==> src/rtl/cache_ctrl_pkg.sv <==
// Shared definitions for the cache controller slice.
// Holds the default geometry (address, tag and data widths plus the derived
// line count) and the controller state encoding. Imported by cache_ctrl and
// cache_line_store so that every file agrees on the same values.
package cache_ctrl_pkg;

    localparam int ADDR_SIZE_DEF  = 8;
    localparam int TAG_SIZE_DEF   = 3;
    localparam int DATA_SIZE_DEF  = 8;
    localparam int CACHE_SIZE_DEF = 32'd1 << (ADDR_SIZE_DEF - TAG_SIZE_DEF);

    typedef enum logic [2:0] {
        ST_IDLE   = 3'd0,
        ST_LOOKUP = 3'd1,
        ST_MEM_RD = 3'd2,
        ST_MEM_WR = 3'd3,
        ST_RESP   = 3'd4
    } state_t;

endpackage

==> src/rtl/cache_line_store.sv <==
// Storage for the direct-mapped cache: one valid bit, one tag and one data
// word per line.
// Ports:
//   clk, reset            clock and asynchronous active-high reset
//   rd_idx                read-port line index (asynchronous read)
//   rd_valid/tag/data     contents of the indexed line
//   wr_en, wr_idx         write-port strobe and line index
//   wr_valid/tag/data     values written into the indexed line
// Only the valid array is cleared by reset; tag and data are don't-care
// while their valid bit is low.
module cache_line_store
    import cache_ctrl_pkg::*;
#(
    parameter int IDX_SIZE  = ADDR_SIZE_DEF - TAG_SIZE_DEF,
    parameter int TAG_SIZE  = TAG_SIZE_DEF,
    parameter int DATA_SIZE = DATA_SIZE_DEF
) (
    input  logic                 clk,
    input  logic                 reset,
    input  logic [IDX_SIZE-1:0]  rd_idx,
    output logic                 rd_valid,
    output logic [TAG_SIZE-1:0]  rd_tag,
    output logic [DATA_SIZE-1:0] rd_data,
    input  logic                 wr_en,
    input  logic [IDX_SIZE-1:0]  wr_idx,
    input  logic                 wr_valid,
    input  logic [TAG_SIZE-1:0]  wr_tag,
    input  logic [DATA_SIZE-1:0] wr_data
);

    localparam int LINES = 32'd1 << IDX_SIZE;

    logic [LINES-1:0]     valid_r;
    logic [TAG_SIZE-1:0]  tag_r  [LINES];
    logic [DATA_SIZE-1:0] data_r [LINES];

    // Valid bits: cleared as a whole by reset, one bit written per update.
    always_ff @(posedge clk or posedge reset) begin
        if (reset) begin
            valid_r <= '0;
        end else if (wr_en) begin
            valid_r[wr_idx] <= wr_valid;
        end else begin
            valid_r <= valid_r;
        end
    end

    // Tag and data payload: no reset, only meaningful behind a valid bit.
    always_ff @(posedge clk) begin
        if (wr_en) begin
            tag_r[wr_idx]  <= wr_tag;
            data_r[wr_idx] <= wr_data;
        end
    end

    assign rd_valid = valid_r[rd_idx];
    assign rd_tag   = tag_r[rd_idx];
    assign rd_data  = data_r[rd_idx];

endmodule

==> src/rtl/cache_ctrl.sv <==
// Direct-mapped, write-through, no-write-allocate cache controller.
// Ports:
//   clk, reset                     clock, asynchronous active-high reset
//   cpu_req/we/addr/wdata          CPU request, accepted only when idle
//   cpu_rdata, cpu_ready, hit      registered response; cpu_ready is a
//                                  one-cycle pulse, hit/cpu_rdata valid with it
//   mem_req/we/addr/wdata          backing-memory request, held until mem_ack
//   mem_rdata, mem_ack             backing-memory completion and fill data
// All outputs are registered, so cpu_ready appears the cycle after the
// controller passes through RESP.
module cache_ctrl
    import cache_ctrl_pkg::*;
#(
    parameter int ADDR_SIZE = ADDR_SIZE_DEF,
    parameter int TAG_SIZE  = TAG_SIZE_DEF,
    parameter int DATA_SIZE = DATA_SIZE_DEF
) (
    input  logic                 clk,
    input  logic                 reset,
    input  logic                 cpu_req,
    input  logic                 cpu_we,
    input  logic [ADDR_SIZE-1:0] cpu_addr,
    input  logic [DATA_SIZE-1:0] cpu_wdata,
    output logic [DATA_SIZE-1:0] cpu_rdata,
    output logic                 cpu_ready,
    output logic                 hit,
    output logic                 mem_req,
    output logic                 mem_we,
    output logic [ADDR_SIZE-1:0] mem_addr,
    output logic [DATA_SIZE-1:0] mem_wdata,
    input  logic [DATA_SIZE-1:0] mem_rdata,
    input  logic                 mem_ack
);

    localparam int IDX_SIZE = ADDR_SIZE - TAG_SIZE;

    state_t                state_r;
    state_t                state_next_s;
    logic                  we_r;
    logic [ADDR_SIZE-1:0]  addr_r;
    logic [DATA_SIZE-1:0]  wdata_r;
    logic                  lkp_hit_r;

    logic [IDX_SIZE-1:0]   idx_s;
    logic [TAG_SIZE-1:0]   tag_s;
    logic                  line_valid_s;
    logic [TAG_SIZE-1:0]   line_tag_s;
    logic [DATA_SIZE-1:0]  line_data_s;
    logic                  hit_s;
    logic                  mem_done_s;
    logic                  st_we_s;
    logic [DATA_SIZE-1:0]  st_wdata_s;

    assign idx_s      = addr_r[IDX_SIZE-1:0];
    assign tag_s      = addr_r[ADDR_SIZE-1:IDX_SIZE];
    assign hit_s      = line_valid_s && (line_tag_s == tag_s);
    // An ack only counts while a memory request is actually outstanding.
    assign mem_done_s = mem_ack && mem_req;

    cache_line_store #(
        .IDX_SIZE  (IDX_SIZE),
        .TAG_SIZE  (TAG_SIZE),
        .DATA_SIZE (DATA_SIZE)
    ) u_store (
        .clk      (clk),
        .reset    (reset),
        .rd_idx   (idx_s),
        .rd_valid (line_valid_s),
        .rd_tag   (line_tag_s),
        .rd_data  (line_data_s),
        .wr_en    (st_we_s),
        .wr_idx   (idx_s),
        .wr_valid (1'b1),
        .wr_tag   (tag_s),
        .wr_data  (st_wdata_s)
    );

    // State register.
    always_ff @(posedge clk or posedge reset) begin
        if (reset) begin
            state_r <= ST_IDLE;
        end else begin
            state_r <= state_next_s;
        end
    end

    // Next-state decode.
    always_comb begin
        state_next_s = state_r;
        case (state_r)
            ST_IDLE: begin
                if (cpu_req) state_next_s = ST_LOOKUP;
                else         state_next_s = ST_IDLE;
            end
            ST_LOOKUP: begin
                if (we_r)       state_next_s = ST_MEM_WR;
                else if (hit_s) state_next_s = ST_RESP;
                else            state_next_s = ST_MEM_RD;
            end
            ST_MEM_RD, ST_MEM_WR: begin
                if (mem_done_s) state_next_s = ST_RESP;
                else            state_next_s = state_r;
            end
            ST_RESP: state_next_s = ST_IDLE;
            default: state_next_s = ST_IDLE;
        endcase
    end

    // Line update: refill on a read miss, data-only update on a write hit.
    // A write miss never touches the line.
    always_comb begin
        st_we_s    = 1'b0;
        st_wdata_s = wdata_r;
        if (state_r == ST_MEM_RD && mem_done_s) begin
            st_we_s    = 1'b1;
            st_wdata_s = mem_rdata;
        end else if (state_r == ST_MEM_WR && mem_done_s && lkp_hit_r) begin
            st_we_s    = 1'b1;
            st_wdata_s = wdata_r;
        end else begin
            st_we_s    = 1'b0;
            st_wdata_s = wdata_r;
        end
    end

    // Request capture in IDLE and lookup-result capture in LOOKUP.
    always_ff @(posedge clk or posedge reset) begin
        if (reset) begin
            we_r      <= 1'b0;
            addr_r    <= '0;
            wdata_r   <= '0;
            lkp_hit_r <= 1'b0;
        end else begin
            if (state_r == ST_IDLE && cpu_req) begin
                we_r    <= cpu_we;
                addr_r  <= cpu_addr;
                wdata_r <= cpu_wdata;
            end
            if (state_r == ST_LOOKUP) begin
                lkp_hit_r <= hit_s;
            end
        end
    end

    // Registered outputs; memory-side signals track the state being entered
    // so mem_req rises together with MEM_RD/MEM_WR and drops with the ack.
    always_ff @(posedge clk or posedge reset) begin
        if (reset) begin
            cpu_ready <= 1'b0;
            hit       <= 1'b0;
            cpu_rdata <= '0;
            mem_req   <= 1'b0;
            mem_we    <= 1'b0;
            mem_addr  <= '0;
            mem_wdata <= '0;
        end else begin
            cpu_ready <= (state_r == ST_RESP);
            hit       <= (state_r == ST_RESP) ? lkp_hit_r : 1'b0;
            mem_req   <= (state_next_s == ST_MEM_RD) || (state_next_s == ST_MEM_WR);
            mem_we    <= (state_next_s == ST_MEM_WR);
            if (state_r == ST_LOOKUP) begin
                mem_addr  <= addr_r;
                mem_wdata <= we_r ? wdata_r : '0;
            end
            if (state_r == ST_LOOKUP && !we_r && hit_s) begin
                cpu_rdata <= line_data_s;
            end else if (state_r == ST_MEM_RD && mem_done_s) begin
                cpu_rdata <= mem_rdata;
            end
        end
    end

endmodule
==> config.mk <==
export PLATFORM = ihp-sg13g2
export DESIGN_NAME = cache_ctrl
export DESIGN_NICKNAME = d
export VERILOG_FILES = /design/src/rtl/cache_ctrl_pkg.sv /design/src/rtl/cache_line_store.sv /design/src/rtl/cache_ctrl.sv
export SDC_FILE = /design/constraint.sdc
export NUM_CORES = 1
export LEC_CHECK = 0
export BUFFER_PORTS_ARGS = -buffer_cell sg13g2_buf_2
export CAP_MARGIN = 20
export CORE_ASPECT_RATIO = 1.75
export CORE_MARGIN = 20
export CORE_UTILIZATION = 50
export CTS_CLUSTER_DIAMETER = 60
export CTS_CLUSTER_SIZE = 7
export DETAILED_ROUTE_END_ITERATION = 16
export PLACE_DENSITY = 0.76
export SYNTH_ARGS = -nofsm -noshare
export SYNTH_HDL_FRONTEND = slang
export SYNTH_SLANG_ARGS = --single-unit
==> constraint.sdc <==
create_clock -name clk -period 2 [get_ports clk]
set_input_delay 0.2 -clock clk [delete_from_list [all_inputs] [get_ports clk]]
set_output_delay 0.2 -clock clk [all_outputs]
set_load 0.01 [all_outputs]
==> impl_summary.txt, run 1 <==
----------------------------------------------------
[Status]
  Result of the run ... complete, but fails checks
  Failing checks ... max-fanout violations

[Global route]
  Remaining global-route overflow ... 0
  Initial antenna violation count ... 0
  Gr usage total ... 10.1%
  Vias in the first global route ... 14531
  Maximum number of pins on one net before global-route repair ... 17
  Wire length of the first global-routing pass ... 110 mm

[Placement]
  Number of port buffers ... 56
  Routability congestion estimate ... 0.509
  Area after detailed placement ... 39900 sq um
  HPWL after detailed placement ... 57.2 mm

[Logic synthesis]
  Post-synthesis instance area ... 36300 sq um
  Number of warnings reported in the yosys synthesis log ... 1
  Most area-consuming cells after synthesis ... sg13g2_dfrbpq_1 58%, sg13g2_mux2_1 9.2%, sg13g2_mux4_1 7.6%
  Number of cells produced by synthesis ... 1678
  Mean Syn Cell Area ... 21.6 sq um
  Seq/Total Area, Yosys ... 58.4%
  Largest area contributor in the synthesized netlist ... sg13g2_dfrbpq_1
  Count of different cell masters after synthesis ... 33
  Post-synth top area share ... 58.4%
  Synthesized flop and latch total ... 432
  Most used flip-flop cell after synthesis ... sg13g2_dfrbpq_1

[Routing]
  Detailed-router iteration count before antenna repair ... 5
  Post-detailed-route DRC marker count ... 0
  Initial drt markers ... 1184
  Count of nets left with antenna violations after detail routing ... 0
  Post-detailed-route wirelength per cell ... 32.9 um
  DRT Wirelength ... 74.8 mm
  Vias per Instance ... 6.51
  Routed vias ... 14826

[STA]
  Fmax achieved ... 0.512 GHz
  Pins over their fanout limit ... 1
  Final hold viol count ... 0
  Clk_skew ... 14.6 ps
  Slew HR ... 73.7%
  Crit path time final ... 1950 ps
  Transition time at the pin with the least slew margin ... 659 ps
  Setup violation total in the final timing report ... 0
  Tcrit/Tclk final ... 97.6%
  Final Max Tran Viols ... 0

[Clock tree]
  Post-CTS clock slew at the launch and capture registers of the worst setup and hold paths ... 20 ps
  Num CTS Buffers ... 79
  CTS tree ... done
  Clock Tree Buf Depth ... 3
  Clock insertion delay at the later pin of the skew report ... 320 ps
  Num Clock Sinks ... 432
  H-tree depth reported by CTS ... 4
  CTS root buf ... sg13g2_buf_16

[Critical path]
  Nature of the critical path startpoint ... flip-flop
  CP max FO ... 8
  Arrival @ worst endpoint ... 2140 ps
  Critical Path RT ... 2190 ps
  Type of destination of the critical path ... flip-flop
  Worst Setup Path Type ... flip-flop to flip-flop

[Cells and area]
  Share of layout cells above drive strength 1 ... 10.1%
  Post-layout nets ... 2304
  Diode insertion count for antenna repair ... 0
  Growth of design area from synthesis to finish ... 20.4%
  Commonest non-fill, non-tap cell in the layout ... sg13g2_dfrbpq_1
  Filler cell count in the final layout ... 3304
  Final instance area ... 43600 sq um
  Most frequent cells in the layout ... 431 x sg13g2_dfrbpq_1, 352 x sg13g2_tiehi, 228 x sg13g2_nand2_1, 210 x sg13g2_buf_1, 209 x sg13g2_o21ai_1

[Pwr]
  Maximum resistive drop on vdd ... 10500 uV
  P_leak ... 2070 nW
  Power density over the cells ... 827 nW/um^2
  Power, Total ... 36.1 mW

[Floorplan]
  Initial cell density of the core ... 50.8%
  DIE WIDTH ... 244 um
  Number of well taps ... 0
  Area of the core region ... 71400 sq um
  Vertical die dimension ... 396 um
  Number of I/O pins ... 57
  Full die area ... 96500 sq um
  Num rows ... 93

[Min path]
  Worst Hold Class ... primary input to flip-flop

[Flow run]
  Count of max-cap constraint violations ... 0

----------------------------------------------------
-- per-layer routing --
| metal | track usage (%) | vias to the layer above | wire, um |
|---|---|---|---|
| Metal5 | 0 | - | 44 |
| Metal4 | 1.61 | 6 | 6470 |
| Metal3 | 12.3 | 631 | 26100 |
| Metal2 | 28.1 | 7041 | 42200 |
| Metal1 | - | 7148 | - |
-- cells by family after synthesis --
| kind of cell | share of synthesized area (%) |
|---|---|
| AND/OR/NAND/NOR | 10.3 |
| flip-flops | 58.4 |
| AO/OA/AOI/OAI | 8.40 |
| multiplexers | 16.8 |
| buffers and inverters | 5.96 |
| XOR/XNOR | 0.120 |
| other | 0.0200 |
-- power by group --
group / switching (mW) / internal [mW]
logic: 4.60 / 4.64
registers: 1.41 / 16.9
clock network: 2.72 / 5.88
total: 8.73 / 27.4
-- through the flow --
stage	utilization (%)	setup TNS (ps)	hold slack [ps]	std cells	setup WS, ps
3_5_place_dp	55.9	0	271	2190	47.4
3_3_place_gp	55.9	0	260	2190	81.3
4_1_cts	61.0	0	24.0	2272	48.2
6_report	61.2	0	80.5	2276	48.3
5_1_grt	61.2	-204	8.52	2276	-37.9
2_1_floorplan	-	0	254	2029	204
-- worst max-delay path, cell delays in order (launching register included) --
cell,delay [ps]
sg13g2_dfrbpq_1,240
sg13g2_buf_8,120
sg13g2_buf_1,130
sg13g2_mux2_1,190
sg13g2_nand3_1,50
sg13g2_nand4_1,190
sg13g2_nor4_2,210
sg13g2_xnor2_1,110
sg13g2_nor4_2,120
sg13g2_buf_2,140
sg13g2_a21oi_2,80
sg13g2_buf_8,110
sg13g2_mux2_1,140
-- path summary, 6_finish.rpt --
| kind | start | end | slack [ps] | cells past startpoint |
|---|---|---|---|---|
| min in group asynchronous | reset | mem_addr[7] | 450 | 3 |
| worst min register to register | lkp_hit_r | hit | 280 | 1 |
| worst max register to register | addr_r[1] | cpu_rdata[6] | 50 | 12 |
| worst max-delay path | addr_r[1] | cpu_rdata[6] | 50 | 12 |
| worst min-delay path | cpu_addr[7] | addr_r[7] | 80 | 2 |
| max in group asynchronous | reset | cpu_rdata[6] | 1050 | 4 |
-- sequential cells by signal (all words and copies together) (netlist names), 3 cells and up --
register,flops
u_store.valid_r,32
state_r,3
mem_addr,8
addr_r,8
mem_wdata,8
u_store.tag_r,96
u_store.data_r,256
cpu_rdata,8
wdata_r,8
-- cell usage after synthesis, types with 2 or more instances --
| library cell | count |
|---|---|
| sg13g2_xnor2_1 | 3 |
| sg13g2_mux2_1 | 184 |
| sg13g2_or2_1 | 8 |
| sg13g2_nor4_2 | 3 |
| sg13g2_dfrbpq_1 | 432 |
| sg13g2_nor2_2 | 2 |
| sg13g2_a221oi_1 | 6 |
| sg13g2_buf_4 | 38 |
| sg13g2_nor3_1 | 7 |
| sg13g2_nand2_1 | 228 |
| sg13g2_o21ai_1 | 209 |
| sg13g2_and2_1 | 19 |
| sg13g2_nor2b_2 | 2 |
| sg13g2_a22oi_1 | 26 |
| sg13g2_nor2_1 | 78 |
| sg13g2_a21oi_2 | 2 |
| sg13g2_buf_16 | 2 |
| sg13g2_nor2b_1 | 14 |
| sg13g2_a21o_1 | 2 |
| sg13g2_buf_2 | 92 |
| sg13g2_buf_8 | 15 |
| sg13g2_inv_1 | 14 |
| sg13g2_nand2b_1 | 26 |
| sg13g2_nand4_1 | 13 |
| sg13g2_mux4_1 | 72 |
| sg13g2_buf_1 | 35 |
| sg13g2_nand3_1 | 61 |
| sg13g2_a21oi_1 | 80 |
-- what timing repair did --
item / 4_1_cts / 5_1_grt
endpoints found under the setup margin: 0 / 40
endpoints found under the hold margin: 0 / 2
resized for setup: 0 / 7
setup buffers: 0 / 2
hold buffers: 0 / 2
-- cell type report --
cell class	count	area, sq um	area share [%]
inverters	14	76.2	0.175
flip-flops and latches	432	21200	48.5
tie cells	352	2550	5.85
multi-input cells	1049	12900	29.6
clock inverters	1	7.26	0.0166
clock buffers	81	3670	8.42
repair buffers	347	3230	7.40
No activity file was read; power rests on OpenSTA's default activity.
==> run 2: changes to the inputs <==
SYNTH_HIERARCHICAL = 1   (was not set)
==> impl_summary.txt, run 2 <==
----------------------------------------------------
[Status]
  Result of the run ... complete, but fails checks
  Failing checks ... max-fanout violations

[STA]
  Slew HR ... 85.2% (+11 points)
  Final Max Tran Viols ... 0 (unchanged)
  Final hold viol count ... 0 (unchanged)
  Clk_skew ... 18.4 ps (+3.79 ps)
  Transition time at the pin with the least slew margin ... 371 ps (-288 ps)
  Setup violation total in the final timing report ... 0 (unchanged)
  Fmax achieved ... 0.529 GHz (+3.3%)
  Pins over their fanout limit ... 1 (unchanged)
  Crit path time final ... 1890 ps (-61.5 ps)
  Tcrit/Tclk final ... 94.5% (-3.1 points)

[Cells and area]
  Post-layout nets ... 2171 (-5.8%)
  Largest register FFs ... 256 (unchanged)
  Diode insertion count for antenna repair ... 0 (unchanged)
  Growth of design area from synthesis to finish ... 17.1%
  Most frequent cells in the layout ... 609 x sg13g2_mux2_1, 431 x sg13g2_dfrbpq_1, 353 x sg13g2_tiehi, 168 x sg13g2_buf_1, 119 x sg13g2_nor2_1
  Area occupied by multi-input gates ... 14700 sq um (+14%)
  Share of layout cells above drive strength 1 ... 12.6% (+2.5 points)
  Register containing the most flip-flops in the final layout ... u_store/data_r
  Commonest non-fill, non-tap cell in the layout ... sg13g2_mux2_1
  Filler cell count in the final layout ... 3572 (+8.1%)
  Final instance area ... 44900 sq um (+2.9%)
  Area used by sequential logic in the layout ... 21200 sq um (unchanged)
  Largest registers ... u_store/data_r: 256 flops, u_store/tag_r: 96 flops, u_store/valid_r: 32 flops

[Critical path]
  Library cell appearing most often on the critical path ... sg13g2_buf_2
  Arrival @ worst endpoint ... 2090 ps (-50 ps)
  Cell family with most CP delay ... buffers and inverters
  Type of destination of the critical path ... flip-flop
  Critical-path cell list ... dlygate4sd3_1, buf_2, nand3b_1, a21oi_1, nor2b_2, nand2b_1, buf_2, nor2_2, buf_1, mux2_1
  Count of buffer and inverter cells on the critical path ... 4 (unchanged)
  Longest individual stage delay on the worst path ... 350 ps (+110 ps)
  Worst Setup Path Type ... primary input to flip-flop
  Critical Path RT ... 2200 ps (about the same)
  Nature of the critical path startpoint ... primary input
  CP max FO ... 5 (-3)
  Critical-path top delay cell ... sg13g2_dlygate4sd3_1

[Clock tree]
  Clock insertion delay at the later pin of the skew report ... 320 ps (about the same)
  Num Clock Sinks ... 432 (unchanged)
  Clock Tree Buf Depth ... 3 (unchanged)
  Post-CTS clock slew at the launch and capture registers of the worst setup and hold paths ... 20 ps (about the same)
  CTS root buf ... sg13g2_buf_16
  CTS tree ... done
  Num CTS Buffers ... 79 (unchanged)
  Count of buffers added by post-CTS timing repair for setup ... 0 (unchanged)
  H-tree depth reported by CTS ... 4 (unchanged)

[Routing]
  Post-detailed-route DRC marker count ... 0 (unchanged)
  Count of nets left with antenna violations after detail routing ... 0 (unchanged)
  Post-detailed-route wirelength per cell ... 33.1 um (+0.61%)
  Detailed-router iteration count before antenna repair ... 5 (unchanged)
  Routed vias ... 13313 (-10%)
  Vias per Instance ... 6.21 (-4.6%)
  Initial drt markers ... 710 (-40%)
  DRT Wirelength ... 70.9 mm (-5.3%)

[Logic synthesis]
  Post-synthesis instance area ... 38300 sq um (+5.7%)
  Count of different cell masters after synthesis ... 28 (-15%)
  Most used flip-flop cell after synthesis ... sg13g2_dfrbpq_1
  Number of warnings reported in the yosys synthesis log ... 4 (+3)
  Post-synth top area share ... 55.2% (-3.2 points)
  Synthesized flop and latch total ... 432 (unchanged)
  Leading post-synthesis cells by instance count ... 609 x sg13g2_mux2_1, 432 x sg13g2_dfrbpq_1, 119 x sg13g2_nor2_1
  Number of cells produced by synthesis ... 1572 (-6.3%)
  Seq/Total Area, Yosys ... 55.2% (-3.2 points)
  Mean Syn Cell Area ... 24.4 sq um (+13%)
  Most area-consuming cells after synthesis ... sg13g2_dfrbpq_1 55%, sg13g2_mux2_1 29%, sg13g2_buf_8 3.5%
  Largest area contributor in the synthesized netlist ... sg13g2_dfrbpq_1
  Most common cell in the netlist ... sg13g2_mux2_1

[Pwr]
  Power, Total ... 36.0 mW (-0.36%)
  Power density over the cells ... 801 nW/um^2 (-3.1%)
  P_leak ... 2270 nW (+9.8%)
  Maximum resistive drop on vdd ... 8460 uV (-20%)

[Placement]
  Routability congestion estimate ... 0.478 (-6.1%)
  Area after detailed placement ... 41100 sq um (+3.1%)
  Number of port buffers ... 56 (unchanged)
  HPWL after detailed placement ... 54.1 mm (-5.3%)

[Global route]
  Vias in the first global route ... 14067 (-3.2%)
  Wire length of the first global-routing pass ... 107 mm (-3.2%)
  Maximum number of pins on one net before global-route repair ... 33 (+16)
  Initial antenna violation count ... 0 (unchanged)
  Gr usage total ... 9.21% (-0.88 points)
  Remaining global-route overflow ... 0 (unchanged)

[Floorplan]
  Area of the core region ... 75800 sq um (+6.2%)
  Number of well taps ... 0 (unchanged)
  Initial cell density of the core ... 50.6% (-0.20 points)
  DIE WIDTH ... 249 um (+2.4%)
  Full die area ... 101000 sq um (+5.0%)
  Number of I/O pins ... 57 (unchanged)
  Vertical die dimension ... 406 um (+2.5%)
  Num rows ... 96 (+3.2%)

[Min path]
  Worst Hold Class ... primary input to flip-flop

[Flow run]
  Count of max-cap constraint violations ... 0 (unchanged)

----------------------------------------------------
-- run 2: cell count changes after synthesis, moves of 26 or more --
cell | previous run | this run
sg13g2_a22oi_1 | 26 | 0
sg13g2_nor2_2 | 2 | 32
sg13g2_a21oi_1 | 80 | 2
sg13g2_mux4_1 | 72 | 7
sg13g2_buf_8 | 15 | 57
sg13g2_mux2_1 | 184 | 609
sg13g2_o21ai_1 | 209 | 53
sg13g2_nor2_1 | 78 | 119
sg13g2_nand3_1 | 61 | 10
sg13g2_nor4_1 | 1 | 43
sg13g2_buf_2 | 92 | 24
sg13g2_nand2_1 | 228 | 7
-- run 2: metrics by stage --
| step | instances | hold slack, ps | setup TNS (ps) | utilization [%] | worst slack (ps) |
|---|---|---|---|---|---|
| after floorplan | 1923 | 254 | 0 | - | 313 |
| after global placement | 2060 | 267 | -23.8 | 54.3 | -8.45 |
| after detailed placement | 2060 | 280 | -186 | 54.3 | -39.5 |
| after CTS | 2142 | 25.8 | 0 | 59.2 | 9.98 |
| after global routing | 2143 | 3.74 | -2.12 | 59.3 | -1.87 |
| final | 2143 | 75.5 | 0 | 59.3 | 110 |
-- run 2: final timing paths --
check,start,end,slack [ps],cells past startpoint
min in group asynchronous,reset,u_store/valid_r[16],170,2
worst min-delay path,cpu_wdata[1],wdata_r[1],80,2
worst max register to register,addr_r[3],cpu_rdata[2],130,10
worst min register to register,lkp_hit_r,hit,280,1
max in group asynchronous,reset,addr_r[2],1240,4
worst max-delay path,mem_ack,u_store/data_r[24][4],110,10
-- run 2: layer usage --
layer / routed length [um] / global-route usage [%] / vias to the layer above / share of wire, %
Metal5: 16 / 0 / - / 0.023
Metal4: 3210 / 0.422 / 2 / 4.5
Metal3: 26400 / 12.0 / 358 / 37
Metal2: 41200 / 25.9 / 6280 / 58
Metal1: - / - / 6673 / -
-- run 2: cells by family after synthesis --
kind of cell	synth area share, %
buffers and inverters	6.45
AND/OR/NAND/NOR	6.64
XOR/XNOR	0.114
AO/OA/AOI/OAI	1.30
other	0.0379
flip-flops	55.2
multiplexers	30.3
-- run 2: layout make-up --
type                    count  share of cell area [%]
tie cells                 353                    5.71
inverters                  13                   0.158
multi-input cells         967                    32.8
clock buffers              81                    8.18
clock inverters             1                  0.0162
repair buffers            296                    6.02
flip-flops and latches    432                    47.1
-- run 2: where the power goes --
| group | switching [mW] | total, mW | internal (mW) |
|---|---|---|---|
| logic | 4.37 | 9.37 | 4.99 |
| clock network | 2.71 | 8.59 | 5.88 |
| registers | 1.28 | 18.0 | 16.7 |
| total | 8.37 | 36.0 | 27.6 |
-- run 2: repair_timing --
action,in CTS,in global routing
resized for setup,3,10
hold endpoints to repair,0,1
setup endpoints to repair,8,9
hold buffers,0,1
pin swaps,0,2
